## src/rtl/ravenoc_pkg.sv

```systemverilog
// Shared router package: arbiter state encoding and arbiter defaults.
package ravenoc_pkg;

  typedef enum logic {ARB_IDLE, ARB_LOCKED} arb_state_t;

  localparam int N_ARB_REQ          = 4;
  localparam int ARB_TIMEOUT_CYCLES = 256;

endpackage

```

## src/rtl/wormhole_rr_arbiter_rr_pick.sv

```systemverilog
// rr_pick: combinational round-robin picker, first set req at or above ptr, wrapping.
module rr_pick #(
  parameter  int N  = 4,
  localparam int IW = (N > 1) ? $clog2(N) : 1
) (
  input  logic [N-1:0]  req,
  input  logic [IW-1:0] ptr,
  output logic [N-1:0]  gnt,
  output logic [IW-1:0] gnt_idx
);

  localparam int W2 = 2 * N;

  logic [W2-1:0] dbl, mask, masked;
  logic          found;

  // Upper copy of req supplies the wrapped-around candidates below ptr.
  always_comb begin
    dbl     = {req, req};
    mask    = ~((W2'(1) << ptr) - W2'(1));
    masked  = dbl & mask;
    gnt     = '0;
    gnt_idx = '0;
    found   = 1'b0;
    for (int i = 0; i < W2; i++) begin
      if (!found && masked[i]) begin
        found        = 1'b1;
        gnt_idx      = IW'(i % N);
        gnt[i % N]   = 1'b1;
      end
    end
  end

endmodule

```

## src/rtl/wormhole_rr_arbiter.sv

```systemverilog
// Per-output wormhole arbiter: round-robin on heads, locked until tail transfers.
// Optional stall release under macro ARB_TIMEOUT_EN.
module wormhole_rr_arbiter
  import ravenoc_pkg::*;
#(
  parameter int N_REQ          = N_ARB_REQ,
  parameter int TIMEOUT_CYCLES = ARB_TIMEOUT_CYCLES
) (
  input  logic             clk,
  input  logic             arst,
  input  logic [N_REQ-1:0] req_valid_i,
  input  logic [N_REQ-1:0] req_tail_i,
  input  logic             out_ready_i,
  output logic [N_REQ-1:0] grant_o,
  output logic [N_REQ-1:0] req_ready_o,
  output logic             out_valid_o,
  output logic             locked_o,
  output logic             timeout_o
);

  localparam int IW = (N_REQ > 1) ? $clog2(N_REQ) : 1;

  arb_state_t       state;
  logic [N_REQ-1:0] owner, pick_gnt;
  logic [IW-1:0]    rr_ptr, pick_idx, owner_idx, win_idx, nxt_ptr;
  logic             xfer, win_tail;

  rr_pick #(.N(N_REQ)) u_pick (
    .req     (req_valid_i),
    .ptr     (rr_ptr),
    .gnt     (pick_gnt),
    .gnt_idx (pick_idx)
  );

  always_comb begin
    owner_idx = '0;
    for (int i = 0; i < N_REQ; i++)
      if (owner[i]) owner_idx = IW'(i);
  end

  // Reset forces every output low, including the combinational IDLE grant.
  assign grant_o     = arst ? '0 : ((state == ARB_LOCKED) ? owner : pick_gnt);
  assign req_ready_o = grant_o & {N_REQ{out_ready_i}};
  assign out_valid_o = |(grant_o & req_valid_i);
  assign locked_o    = ~arst & (state == ARB_LOCKED);
  assign xfer        = out_valid_o & out_ready_i;
  assign win_tail    = |(grant_o & req_tail_i);
  assign win_idx     = (state == ARB_LOCKED) ? owner_idx : pick_idx;
  assign nxt_ptr     = (win_idx == IW'(N_REQ - 1)) ? '0 : win_idx + IW'(1);

`ifdef ARB_TIMEOUT_EN
  localparam int CW = $clog2(TIMEOUT_CYCLES + 1);

  logic [CW-1:0] stall_cnt;
  logic          timeout_q;
  logic          stall_hit;

  assign stall_hit = (state == ARB_LOCKED) && !xfer && (stall_cnt == CW'(TIMEOUT_CYCLES - 1));
  assign timeout_o = timeout_q & ~arst;
`else
  assign timeout_o = 1'b0;
`endif

  always_ff @(posedge clk) begin
    if (arst) begin
      state  <= ARB_IDLE;
      owner  <= '0;
      rr_ptr <= '0;
`ifdef ARB_TIMEOUT_EN
      stall_cnt <= '0;
      timeout_q <= 1'b0;
`endif
    end else begin
`ifdef ARB_TIMEOUT_EN
      timeout_q <= 1'b0;
      if (state == ARB_LOCKED && !xfer && !stall_hit) stall_cnt <= stall_cnt + CW'(1);
      else                                            stall_cnt <= '0;
`endif
      case (state)
        ARB_IDLE: begin
          if (xfer) begin
            if (win_tail) rr_ptr <= nxt_ptr;
            else begin
              state <= ARB_LOCKED;
              owner <= pick_gnt;
            end
          end
        end
        ARB_LOCKED: begin
          if (xfer && win_tail) begin
            state  <= ARB_IDLE;
            owner  <= '0;
            rr_ptr <= nxt_ptr;
          end
`ifdef ARB_TIMEOUT_EN
          else if (stall_hit) begin
            state     <= ARB_IDLE;
            owner     <= '0;
            rr_ptr    <= nxt_ptr;
            timeout_q <= 1'b1;
          end
`endif
        end
        default: state <= ARB_IDLE;
      endcase
    end
  end

endmodule

```

## config.mk

```make
export PLATFORM = ihp-sg13g2
export DESIGN_NAME = wormhole_rr_arbiter
export DESIGN_NICKNAME = d
export VERILOG_FILES = /design/src/rtl/ravenoc_pkg.sv /design/src/rtl/wormhole_rr_arbiter_rr_pick.sv /design/src/rtl/wormhole_rr_arbiter.sv
export SDC_FILE = /design/constraint.sdc
export NUM_CORES = 1
export LEC_CHECK = 0
export BUFFER_PORTS_ARGS = -buffer_cell sg13g2_buf_2
export CORE_AREA = 22 22 85 88
export CTS_CLUSTER_DIAMETER = 40
export CTS_CLUSTER_SIZE = 8
export DETAILED_ROUTE_END_ITERATION = 7
export DIE_AREA = 0 0 107 110
export SKIP_LAST_GASP = 1
export SYNTH_ARGS = -nofsm -noshare
export SYNTH_HDL_FRONTEND = slang
export SYNTH_SLANG_ARGS = --single-unit
export TNS_END_PERCENT = 1
```

## constraint.sdc

```tcl
create_clock -name clk -period 1.7 [get_ports clk]
set_input_delay 0.34 -clock clk [delete_from_list [all_inputs] [get_ports clk]]
set_output_delay 0.34 -clock clk [all_outputs]
set_load 0.01 [all_outputs]
```

==> Implementation_results.wiki, run 1 <==
{| class="wikitable"
! Metric !! Value
|-
| Outcome || completed
|-
| Number of sinks handled by clock tree synthesis || 7
|-
| Kind of critical path || register to output pin
|-
| PnR Total Power || 0.000449 W
|-
| Aggregate global routing overflow || 0
|-
| Avg Inst Size Synth || about 11 um^2
|-
| Achievable clock frequency || approximately 0.66 GHz
|-
| Syn Std Cell Area || 0.00153 mm^2
|-
| Final antenna diode count || 0
|-
| Vias per Instance || 6.27
|-
| Highest metal layer with signal wires || Metal5
|-
| Vias in the first global route || 999
|-
| Beginning of the worst register-to-register path || rr_ptr[0]
|-
| Routed wire length per instance || 23.2 um
|-
| Total number of nets in the final design || 176
|-
| Most area-hungry cell type in the Yosys netlist || dfrbpq_1
|-
| Layout cell share with drive strength beyond 1 || 17.7%
|-
| Count of final hold-check violations || 0
|-
| Metal2 routed wirelength after detailed routing || 2.13 mm
|-
| Final core area utilization || about 43%
|-
| Initial cell density of the core || 38.0%
|-
| Number of setup violations in the final report || 0
|-
| Post-layout instance area || 0.00175 mm^2
|-
| Number of max-slew violations in the final report || 0
|-
| Routed wire length on Metal3 || 1.51 mm
|-
| Number of instances in the synthesized netlist || 135
|-
| Endpoint arrival time on the critical path || 1.17 ns
|-
| Starting DRT DRC Count || 65
|-
| Start point of the critical path || rr_ptr[0]
|-
| Clock root cell || buf_2
|-
| Worst-path fanout max || 6
|-
| Final Routed Wirelength || 3.81 mm
|-
| Maximum clock path buffer count || 2
|-
| Ys Warns || 1
|-
| Max Cap Viol || 0
|-
| Number of nets with antenna violations after routing || 0
|-
| Count of vias placed by the detailed router || 1029
|-
| First-pass GRT wire length || 6.15 mm
|-
| Startpoint Class || register
|-
| RSZ-0062 raised after global routing || false
|-
| Area of the die || 0.0118 mm^2
|-
| Core region area || just over 0.004 mm^2
|-
| Vertical extent of the die || between 100 and 150 um
|-
| Worst slew pin tran || 0.243 ns
|-
| Estimated wirelength of the detail-placed design || 3.11 mm
|-
| Pin count of the biggest net entering global routing || 9
|-
| Time the worst path needs with I/O delays and setup || 1.51 ns
|-
| Critical path data required time || 1.36 ns
|-
| Number of H-tree levels || 1
|-
| I/O Pins || 22
|-
| GR Util All Layers || 4.71%
|-
| Routability congestion estimate || 0.469
|-
| Post-CTS clock slew at the launch and capture registers of the worst setup and hold paths || 0.04 ns
|-
| Worst max-slew margin expressed relative to the limit || 90.3%
|-
| Number of core rows || 17
|-
| Number of fill cells || roughly 280
|-
| Static Leakage || 145 nW
|-
| Insertion delay of the later-clocked pin in the worst-skew pair || 0.16 ns
|-
| Worst Hold Launch || rr_ptr[0]
|-
| Sequential fraction of the synthesis area || 22.3%
|-
| DRC violation count after routing || 0
|-
| Critical Path Sink Type || output pin
|-
| Post-DP Area || ~0.0017 mm^2
|-
| Highest ir drop seen on vdd || 0.00262 V
|-
| Pins over their fanout limit || 0
|-
| Num CTS Buffers || 3
|-
| Number of search-and-repair iterations in the first detailed-routing pass || 4
|-
| Worst Hold Margin || 0.386 ns
|-
| Initial antenna violation count || 0
|-
| Number of distinct standard cells referenced by the synthesized netlist || 28
|-
| Final sum of negative setup slack || 0 ns
|-
| Post-synthesis register bit count || 7
|-
| Classification of the worst-slack hold path || register to register
|-
| Clock skew || 0.0105 ns
|-
| Metal4 WL || roughly 150 um
|-
| Port Buffer Count || 20
|-
| Pwr per Cell Area || roughly 260 mW/mm^2
|-
| Chip width || 107 um
|-
| Top post-synthesis cells by area || dfrbpq_1 22%, nor2_1 9.0%, o21ai_1 6.5%, nand2_1 6.1%, a21o_1 5.8%
|-
| Final Cycle Share || 88.6%
|-
| Tap cells || 0
|-
| Layout overhead on the synthesized area || 14.2%
|-
| Fraction of synthesized cell area taken by the top area cell type || approximately 22%
|-
| TritonCTS clock tree || done
|}
[metrics by stage]
stage          setup WS [ns]  std cells
6_report               0.194        164
3_5_place_dp           0.122        160
4_1_cts                0.117        164
5_1_grt               0.0587        164
2_1_floorplan          0.329        141
3_3_place_gp           0.144        160
[layout by cell type, fill, tap and decap left out, drive strengths merged]
| cell type | instances |
|---|---|
| or4 | 2 |
| nand2 | 13 |
| a21o | 7 |
| and3 | 1 |
| dfrbpq | 7 |
| nor2b | 5 |
| nor3 | 9 |
| mux2 | 1 |
| nor4 | 1 |
| nand3 | 7 |
| nand2b | 10 |
| or2 | 2 |
| a22oi | 7 |
| o21ai | 11 |
| tielo | 1 |
| nand4 | 1 |
| tiehi | 7 |
| a221oi | 3 |
| nor2 | 19 |
| buf | 29 |
| a21oi | 9 |
| inv | 12 |
[final timing paths]
check	endpoint	slack, ns	depth (start not counted)
min reg2reg	rr_ptr[0]	0.39	2
min	rr_ptr[0]	0.39	2
max reg2reg	rr_ptr[1]	0.22	8
max	out_valid_o	0.19	7
[cells in the mapped netlist]
cell	n
buf_1	2
dfrbpq_1	7
a21o_1	7
mux2_1	1
nand2b_2	1
nand4_1	1
nand2_1	13
a21oi_1	7
or4_1	2
a221oi_1	3
nor2b_1	5
buf_4	1
buf_2	2
a22oi_1	7
nand2b_1	9
nor2_1	19
nand3_1	7
nor3_1	9
nor4_1	1
and3_1	1
a21oi_2	2
buf_8	2
inv_1	9
o21ai_1	11
tielo	1
inv_2	2
tiehi	1
or2_1	2
[timing repair]
item,CTS,global route
hold endpoints to repair,0,0
setup buffers,0,0
gates resized for setup,0,1
hold buffers,0,0
endpoints found under the setup margin,0,1
[critical path, stage by stage (launching register included)]
cell and delay [ns]:
dfrbpq_1 0.24, buf_1 0.15, nor3_1 0.07, nor3_1 0.11, a221oi_1 0.11, nor4_2 0.19, inv_1 0.06, buf_2 0.09
[sequential cells by signal, summed over array words and instances (netlist names)]
name and flops:
rr_ptr 2, owner 4, state 1
[metal layers]
metal   global-route usage (%)  up-vias
Metal1                       -      519
Metal4                       0        2
Metal3                    6.53       41
Metal2                    13.0      467
Metal5                       0        -
[kinds of logic (layout without fill, tap and decap cells)]
kind of cell           Yosys count  in the layout  synth area share, %
muxes                            1              1                 1.18
DFF                              7              7                 22.3
AOI/OAI and AO/OA               37             37                 26.1
and+or+nand+nor                 70             70                 39.1
other                            2              8                0.946
buffers and inverters           18             41                 10.3
[report_power, final]
part            total, W  switching, W  internal [W]
Clock          0.0000786     0.0000418     0.0000367
Combinational   0.000130     0.0000793     0.0000508
Sequential      0.000240    0.00000635      0.000234
Total           0.000449      0.000128      0.000322
[cell type report]
type / instances / area, um^2 / share of cell area (%)
Clock buffer: 3 / 27.2 / 1.55
Clock inverter: 1 / 5.44 / 0.311
Inverter: 11 / 63.5 / 3.62
Multi-Input combinational cell: 108 / 1030 / 58.8
Sequential cell: 7 / 343 / 19.6
Tie cell: 8 / 58.1 / 3.31
Timing Repair Buffer: 26 / 225 / 12.8
Note: power is estimated with default switching activity, not from simulation.
==> inputs of run 2 (changes only) <==
--- a/config.mk
+++ b/config.mk
@@ -5,12 +5,14 @@
 export SDC_FILE = /design/constraint.sdc
 export NUM_CORES = 1
 export LEC_CHECK = 0
+export ABC_AREA = 1
 export BUFFER_PORTS_ARGS = -buffer_cell sg13g2_buf_2
 export CORE_AREA = 22 22 85 88
 export CTS_CLUSTER_DIAMETER = 40
 export CTS_CLUSTER_SIZE = 8
 export DETAILED_ROUTE_END_ITERATION = 7
 export DIE_AREA = 0 0 107 110
+export PLACE_DENSITY = 0.61
 export SKIP_LAST_GASP = 1
 export SYNTH_ARGS = -nofsm -noshare
 export SYNTH_HDL_FRONTEND = slang
==> Implementation_results.wiki, run 2 <==
{| class="wikitable"
! Metric !! Value
|-
| Number of setup violations in the final report || 0 (unchanged)
|-
| Vias per Instance || 5.06 (was 6.27)
|-
| Post-CTS clock slew at the launch and capture registers of the worst setup and hold paths || 0.05 ns (was 0.04 ns)
|-
| Kind of critical path || primary input to output pin (was register to output pin)
|-
| Hold Path Stages || 2 (unchanged)
|-
| Routability congestion estimate || 0.502 (was 0.469)
|-
| TritonCTS clock tree || done (unchanged)
|-
| Static Leakage || 157 nW (was 145 nW)
|-
| Grt Metal2 use || 8.13% (was 13.0%)
|-
| I/O Pins || 22 (unchanged)
|-
| Number of nets with antenna violations after routing || 0 (unchanged)
|-
| Number of search-and-repair iterations in the first detailed-routing pass || 4 (unchanged)
|-
| Routing usage on Metal4 || 0% (unchanged)
|-
| Cell-by-cell trace of the critical path || buf_2 -> inv_1 -> nand2_2 -> nand2_2 -> nand3_1 -> inv_1 -> nand3_1 -> nand3_1 -> nand2_2 -> inv_2 -> nand2_2 -> nor2_2 -> nor2_2 -> inv_1 -> buf_2 (was buf_1 -> nor3_1 -> nor3_1 -> a221oi_1 -> nor4_2 -> inv_1 -> buf_2)
|-
| Endpoint arrival time on the critical path || 1.22 ns (was 1.17 ns)
|-
| Number of instances in the synthesized netlist || 113 (was 135)
|-
| Sequential fraction of the synthesis area || 27.8% (was 22.3%)
|-
| Classification of the worst-slack hold path || register to register (unchanged)
|-
| Startpoint Class || primary input (was register)
|-
| Critical path data required time || 1.36 ns (about the same)
|-
| Worst max-slew margin expressed relative to the limit || 93.6% (was 90.3%)
|-
| Pwr per Cell Area || 273 mW/mm^2 (was 256 mW/mm^2)
|-
| Worst-path fanout max || 4 (was 6)
|-
| Count of vias placed by the detailed router || 785 (was 1029)
|-
| Ys Warns || 1 (unchanged)
|-
| Syn Std Cell Area || 0.00123 mm^2 (was 0.00153 mm^2)
|-
| Outcome || completed (unchanged)
|-
| Avg Inst Size Synth || 10.9 um^2 (was 11.4 um^2)
|-
| Area of the die || 0.0118 mm^2 (unchanged)
|-
| Top post-synthesis cells by area || dfrbpq_1 28%, nand2_1 14%, nand3_1 10%, nand2_2 8.8%, nor2_1 6.5% (was dfrbpq_1 22%, nor2_1 9.0%, o21ai_1 6.5%, nand2_1 6.1%, a21o_1 5.8%)
|-
| Initial antenna violation count || 0 (unchanged)
|-
| Largest register FFs || 4 (unchanged)
|-
| Number of max-slew violations in the final report || 0 (unchanged)
|-
| Port Buffer Count || 20 (unchanged)
|-
| Core region area || 0.00404 mm^2 (unchanged)
|-
| Chip width || 107 um (unchanged)
|-
| Post-placement setup slack || 0.0561 ns (was 0.122 ns)
|-
| Routing usage on Metal3 || 5.41% (was 6.53%)
|-
| Peak-usage layer in the global routing report || Metal2 (unchanged)
|-
| Final Routed Wirelength || 2.76 mm (was 3.81 mm)
|-
| Routed wire length per instance || 17.8 um (was 23.2 um)
|-
| Achievable clock frequency || 0.641 GHz (was 0.664 GHz)
|-
| Main synth FF type || dfrbpq_1 (unchanged)
|-
| Most used cells in the layout excluding fill and tap cells || 24 x nand2_1, 23 x buf_2, 15 x inv_1, 14 x nand3_1, 14 x buf_1 (was 23 x buf_2, 19 x nor2_1, 13 x nand2_1, 11 x o21ai_1, 10 x inv_1)
|-
| Number of H-tree levels || 1 (unchanged)
|-
| Number of buffer and inverter instances along the worst setup path || 6 (was 3)
|-
| RSZ-0062 raised after global routing || false (unchanged)
|-
| Number of distinct standard cells referenced by the synthesized netlist || 20 (was 28)
|-
| Maximum single-stage delay on the critical path || 0.10 ns (was 0.24 ns)
|-
| Leading cell type by number of instances after synthesis || nand2_1 (was nor2_1)
|-
| Starting DRT DRC Count || 20 (was 65)
|-
| Time the worst path needs with I/O delays and setup || 1.56 ns (was 1.51 ns)
|-
| Reg2reg path depth || 18 (was 8)
|-
| Post-route setup slack || 0.139 ns (was 0.194 ns)
|-
| Number of core rows || 17 (unchanged)
|-
| Vias in the first global route || 756 (was 999)
|-
| Final sum of negative setup slack || 0 ns (unchanged)
|-
| Layout cell share with drive strength beyond 1 || 29.0% (was 17.7%)
|-
| Num CTS Buffers || 3 (unchanged)
|-
| Layout overhead on the synthesized area || 27.4% (was 14.2%)
|-
| Critical Path Sink Type || output pin (unchanged)
|-
| GR Util All Layers || 3.32% (was 4.71%)
|-
| Maximum clock path buffer count || 2 (unchanged)
|-
| Final Cycle Share || 91.8% (was 88.6%)
|-
| Cell occurring most often along the worst timing path || nand2_2 (was nor3_1)
|-
| Total number of nets in the final design || 167 (was 176)
|-
| Highest ir drop seen on vdd || 0.00247 V (was 0.00262 V)
|-
| Most area-hungry cell type in the Yosys netlist || dfrbpq_1 (unchanged)
|-
| Clock skew || 0.00458 ns (was 0.0105 ns)
|-
| Post-synthesis register bit count || 7 (unchanged)
|-
| Insertion delay of the later-clocked pin in the worst-skew pair || 0.15 ns (was 0.16 ns)
|-
| Highest-delay cell along the critical path || nand3_1 (was dfrbpq_1)
|-
| Most flops, register || owner (unchanged)
|-
| Post-layout instance area || 0.00157 mm^2 (was 0.00175 mm^2)
|-
| Worst slew pin tran || 0.160 ns (was 0.243 ns)
|-
| Number of sinks handled by clock tree synthesis || 7 (unchanged)
|-
| Initial cell density of the core || 30.5% (was 38.0%)
|-
| Pins over their fanout limit || 0 (unchanged)
|-
| Final antenna diode count || 0 (unchanged)
|-
| Estimated wirelength of the detail-placed design || 2.32 mm (was 3.11 mm)
|-
| Pin count of the biggest net entering global routing || 8 (was 9)
|-
| Count of final hold-check violations || 0 (unchanged)
|-
| Clock root cell || buf_2 (unchanged)
|-
| Vertical extent of the die || 110 um (unchanged)
|-
| DRC violation count after routing || 0 (unchanged)
|-
| Number of fill cells || 285 (was 282)
|-
| Most frequent standard cell in the layout excluding fill and tap cells || nand2_1 (was buf_2)
|-
| Max Cap Viol || 0 (unchanged)
|-
| Tap cells || 0 (unchanged)
|-
| Cell family with the largest share of critical-path delay || simple AND/OR/NAND/NOR gates (unchanged)
|-
| WP depth || 15 (was 7)
|-
| Post-DP Area || 0.00152 mm^2 (was 0.00171 mm^2)
|-
| First-pass GRT wire length || 4.26 mm (was 6.15 mm)
|-
| Fraction of synthesized cell area taken by the top area cell type || 27.8% (was 22.3%)
|-
| Largest regs || owner x4, rr_ptr x2, state x1 (unchanged)
|-
| Synth top cells by count || 24 x nand2_1, 14 x inv_1, 14 x nand3_1, 11 x nor2_1, 10 x nand2_2 (was 19 x nor2_1, 13 x nand2_1, 11 x o21ai_1)
|-
| Aggregate global routing overflow || 0 (unchanged)
|}
-- run 2: through the flow --
stage                     power, W  util [%]  std cells  hold slack (ns)
after global routing      0.000453      38.8        155            0.378
after CTS                 0.000430      38.4        154            0.362
after detailed placement  0.000352      37.6        150            0.347
after global placement    0.000351      37.6        150            0.343
final                     0.000428      38.8        155            0.356
after floorplan           0.000316         -        119            0.327
-- run 2: path summary, 6_finish.rpt --
check / start / end / slack (ns)
hold reg to reg: rr_ptr[1] / rr_ptr[1] / 0.36
hold / removal: rr_ptr[1] / rr_ptr[1] / 0.36
setup / recovery: req_valid_i[1] / out_valid_o / 0.14
setup reg to reg: rr_ptr[0] / owner[3] / 0.22
-- run 2: timing repair --
item	CTS	global route
resized for setup	0	3
setup buffers	0	1
setup endpoints to repair	0	1
hold buffers	0	0
hold endpoints to repair	0	0
-- run 2: layout make-up --
| cell class | count | area, um^2 | area share [%] |
|---|---|---|---|
| multi-input combinational | 84 | 744 | 47.4 |
| sequential | 7 | 347 | 22.1 |
| timing repair buffer | 34 | 283 | 18.0 |
| inverter | 18 | 105 | 6.71 |
| tie | 8 | 58.1 | 3.70 |
| clock buffer | 3 | 27.2 | 1.73 |
| clock inverter | 1 | 5.44 | 0.347 |
-- run 2: power breakdown --
group          switching [W]  internal [W]  total (W)
sequential        0.00000327      0.000236   0.000239
combinational      0.0000658     0.0000471   0.000113
clock              0.0000389     0.0000366  0.0000756
-- run 2: logic make-up (layout without fill, tap and decap cells) --
logic type,Yosys count,after routing,synth area share [%]
and+or+nand+nor,76,76,53.8
DFF,7,7,27.8
AOI/OAI and AO/OA,8,8,6.19
other,2,8,1.18
buffers and inverters,20,56,11.0
-- run 2: per-layer routing --
| metal | part of all wire [%] | up-vias | wire length (um) |
|---|---|---|---|
| Metal5 | 0 | - | 0 |
| Metal4 | 1.4 | 0 | 39 |
| Metal3 | 52 | 9 | 1430 |
| Metal2 | 47 | 346 | 1300 |
| Metal1 | - | 430 | - |
-- run 2: worst register-to-register path, delay by kind of cell, from the launching register on --
kind	cells	stage delay, ns
buffers and inverters	4	0.25
AND/OR/NAND/NOR	14	0.92
flip-flops	1	0.21
==> inputs of run 3 (changes only) <==
--- a/config.mk
+++ b/config.mk
@@ -7,11 +7,11 @@
 export LEC_CHECK = 0
 export ABC_AREA = 1
 export BUFFER_PORTS_ARGS = -buffer_cell sg13g2_buf_2
-export CORE_AREA = 22 22 85 88
+export CORE_AREA = 18 18 81 84
 export CTS_CLUSTER_DIAMETER = 40
 export CTS_CLUSTER_SIZE = 8
 export DETAILED_ROUTE_END_ITERATION = 7
-export DIE_AREA = 0 0 107 110
+export DIE_AREA = 0 0 99 102
 export PLACE_DENSITY = 0.61
 export SKIP_LAST_GASP = 1
 export SYNTH_ARGS = -nofsm -noshare
==> Implementation_results.wiki, run 3 (same netlist as run 2, synthesis figures left out) <==
{| class="wikitable"
! Metric !! Value
|-
| Worst max-slew margin expressed relative to the limit || 93.3% (was 93.6%)
|-
| Pins over their fanout limit || 0 (unchanged)
|-
| Number of max-slew violations in the final report || 0 (unchanged)
|-
| Worst flop-to-flop path endpoint || owner[2] (was owner[3])
|-
| Vias in the first global route || 811 (was 756)
|-
| Number of sinks handled by clock tree synthesis || 7 (unchanged)
|-
| Initial cell density of the core || 30.7% (was 30.5%)
|-
| Critical Path Sink Type || output pin (unchanged)
|-
| Worst hold path endpoint || owner[0] (was rr_ptr[1])
|-
| Highest ir drop seen on vdd || 0.00171 V (was 0.00247 V)
|-
| GR Util All Layers || 3.96% (was 3.32%)
|-
| Final Routed Wirelength || 2.73 mm (was 2.76 mm)
|-
| Aggregate global routing overflow || 0 (unchanged)
|-
| Startpoint Class || primary input (unchanged)
|-
| Vertical extent of the die || 102 um (was 110 um)
|-
| Switching power of the nets || 0.000108 W (about the same)
|-
| Reg2reg path depth || 18 (unchanged)
|-
| Time the worst path needs with I/O delays and setup || 1.61 ns (was 1.56 ns)
|-
| Gate power share || 27.2% (was 26.4%)
|-
| Number of fill cells || 288 (was 285)
|-
| Chip width || 99 um (was 107 um)
|-
| Starting DRT DRC Count || 68 (was 20)
|-
| Maximum clock path buffer count || 2 (unchanged)
|-
| Worst Hold Launch || owner[0] (was rr_ptr[1])
|-
| RSZ-0062 raised after global routing || true (was false)
|-
| Kind of critical path || primary input to output pin (unchanged)
|-
| Number of nets with antenna violations after routing || 0 (unchanged)
|-
| Tap cells || 0 (unchanged)
|-
| Most used cells in the layout excluding fill and tap cells || 24 x nand2_1, 23 x buf_2, 14 x nand3_1, 13 x inv_1 (was 24 x nand2_1, 23 x buf_2, 15 x inv_1, 14 x nand3_1, 14 x buf_1)
|-
| Total number of nets in the final design || 163 (was 167)
|-
| Beginning of the worst register-to-register path || rr_ptr[0] (unchanged)
|-
| Layout overhead on the synthesized area || 27.4% (unchanged)
|-
| Achievable clock frequency || 0.623 GHz (was 0.641 GHz)
|-
| Number of core rows || 17 (unchanged)
|-
| Count of vias placed by the detailed router || 792 (was 785)
|-
| Most frequent standard cell in the layout excluding fill and tap cells || nand2_1 (unchanged)
|-
| DRC violation count after routing || 0 (unchanged)
|-
| Pwr per Cell Area || 275 mW/mm^2 (was 273 mW/mm^2)
|-
| Core region area || 0.00401 mm^2 (was 0.00404 mm^2)
|-
| Max Cap Viol || 0 (unchanged)
|-
| Post-DP Area || 0.00146 mm^2 (was 0.00152 mm^2)
|-
| Post-layout instance area || 0.00157 mm^2 (unchanged)
|-
| Pin count of the biggest net entering global routing || 9 (was 8)
|-
| Worst-path fanout max || 4 (unchanged)
|-
| Layout cell share with drive strength beyond 1 || 32.5% (was 29.0%)
|-
| Vias per Instance || 5.25 (was 5.06)
|-
| Static Leakage || 154 nW (was 157 nW)
|-
| Clock skew || 0.000413 ns (was 0.00458 ns)
|-
| Outcome || completed (unchanged)
|-
| Initial antenna violation count || 0 (unchanged)
|-
| Largest regs || owner x4, rr_ptr x2, state x1 (unchanged)
|-
| Estimated wirelength of the detail-placed design || 2.29 mm (was 2.32 mm)
|-
| Number of setup violations in the final report || 0 (unchanged)
|-
| Area of the die || 0.0101 mm^2 (was 0.0118 mm^2)
|-
| I/O Pins || 22 (unchanged)
|-
| Final Cycle Share || 94.4% (was 91.8%)
|-
| Internal power || 0.000323 W (was 0.000320 W)
|-
| Endpoint arrival time on the critical path || 1.27 ns (was 1.22 ns)
|-
| Post-CTS clock slew at the launch and capture registers of the worst setup and hold paths || 0.05 ns (about the same)
|-
| Area used by multi-input combinational logic || 748 um^2 (was 744 um^2)
|-
| Clock root cell || buf_2 (unchanged)
|-
| Hold Path Stages || 2 (unchanged)
|-
| Number of search-and-repair iterations in the first detailed-routing pass || 4 (unchanged)
|-
| First-pass GRT wire length || 4.46 mm (was 4.26 mm)
|-
| Count of hold-fix buffers inserted at cts || 0 (unchanged)
|-
| TritonCTS clock tree || done (unchanged)
|-
| Number of H-tree levels || 1 (unchanged)
|-
| Critical path data required time || 1.36 ns (about the same)
|-
| Largest register FFs || 4 (unchanged)
|-
| Most flops, register || owner (unchanged)
|-
| Share of power burned in registers || 55.4% (was 55.9%)
|-
| Classification of the worst-slack hold path || register to register (unchanged)
|-
| Final core area utilization || 39.1% (was 38.8%)
|-
| Worst slew pin tran || 0.167 ns (was 0.160 ns)
|-
| Port Buffer Count || 20 (unchanged)
|-
| Routability congestion estimate || 0.457 (was 0.502)
|-
| Final antenna diode count || 0 (unchanged)
|-
| Switching power share of the total || 25.1% (was 25.2%)
|-
| Num CTS Buffers || 3 (unchanged)
|-
| Routed wire length per instance || 18.1 um (was 17.8 um)
|-
| Slack of the worst reg-to-reg path || 0.19 ns (was 0.22 ns)
|-
| Sequential standard cell area || 345 um^2 (was 347 um^2)
|-
| Count of final hold-check violations || 0 (unchanged)
|-
| Part of the total power dissipated in the clock network || 17.5% (was 17.7%)
|-
| Insertion delay of the later-clocked pin in the worst-skew pair || 0.15 ns (about the same)
|}
-- run 3: cell types whose count changed in the layout (fill, tap and decap cells not counted), sizes merged --
cell / change
buf: -4
-- run 3: worst max-delay path: stages --
cell and delay, ns:
buf_2 0.07, nand2_2 0.05, nand2_2 0.04, nand2_2 0.05
nand3_1 0.10, inv_1 0.05, nand3_1 0.10, nand3_1 0.09
nand2_2 0.06, inv_2 0.04, nand2_2 0.06, nor2_2 0.07
nor2_2 0.05, inv_2 0.04, buf_8 0.07
-- run 3: per-stage QoR --
stage	power [W]	setup slack, ns	setup TNS [ns]	hold WS (ns)	instances
floorplan	0.000316	0.265	0	0.327	119
global placement	0.000347	0.0592	0	0.346	141
detailed placement	0.000348	0.0323	0	0.356	141
CTS	0.000423	0.105	0	0.367	145
global route	0.000457	-0.0168	-0.0213	0.398	151
finish	0.000432	0.0944	0	0.365	151
-- run 3: final cells by class --
| type | instances | share of cell area [%] |
|---|---|---|
| Multi-Input combinational cell | 84 | 47.6 |
| Sequential cell | 7 | 22.0 |
| Timing Repair Buffer | 30 | 17.7 |
| Inverter | 18 | 6.94 |
| Tie cell | 8 | 3.70 |
| Clock buffer | 3 | 1.73 |
| Clock inverter | 1 | 0.347 |
-- run 3: per-layer routing --
metal   track usage [%]  wire [um]  vias to the layer above
Metal2             9.97       1470                      348
Metal1                -          -                      423
Metal3             6.24       1170                       21
Metal5                0          0                        -
Metal4                0         83                        0
-- run 3: worst max-delay path by stage --
stage / to / from / slack, ns / cells after the start
6_report: out_valid_o / req_valid_i[0] / 0.09 / 15
5_1_grt: out_valid_o / req_valid_i[0] / -0.02 / 15
4_1_cts: out_valid_o / req_valid_i[2] / 0.11 / 15
3_5_place_dp: owner[2] / req_valid_i[1] / 0.03 / 18
3_3_place_gp: owner[2] / req_valid_i[1] / 0.06 / 18
2_1_floorplan: rr_ptr[1] / req_valid_i[2] / 0.27 / 14
-- run 3: power groups by stage --
stage	Sequential [W]	Combinational [W]	Clock, W
3_5_place_dp	0.000242	0.000106	0
4_1_cts	0.000238	0.000107	0.0000778
5_1_grt	0.000239	0.000132	0.0000869
2_1_floorplan	0.000242	0.0000735	0
6_report	0.000239	0.000117	0.0000753
3_3_place_gp	0.000242	0.000105	0
-- run 3: what timing repair did --
item	4_1_cts	5_1_grt
endpoints found under the hold margin	0	0
setup buffers	0	6
setup endpoints to repair	0	8
gates resized for setup	0	6
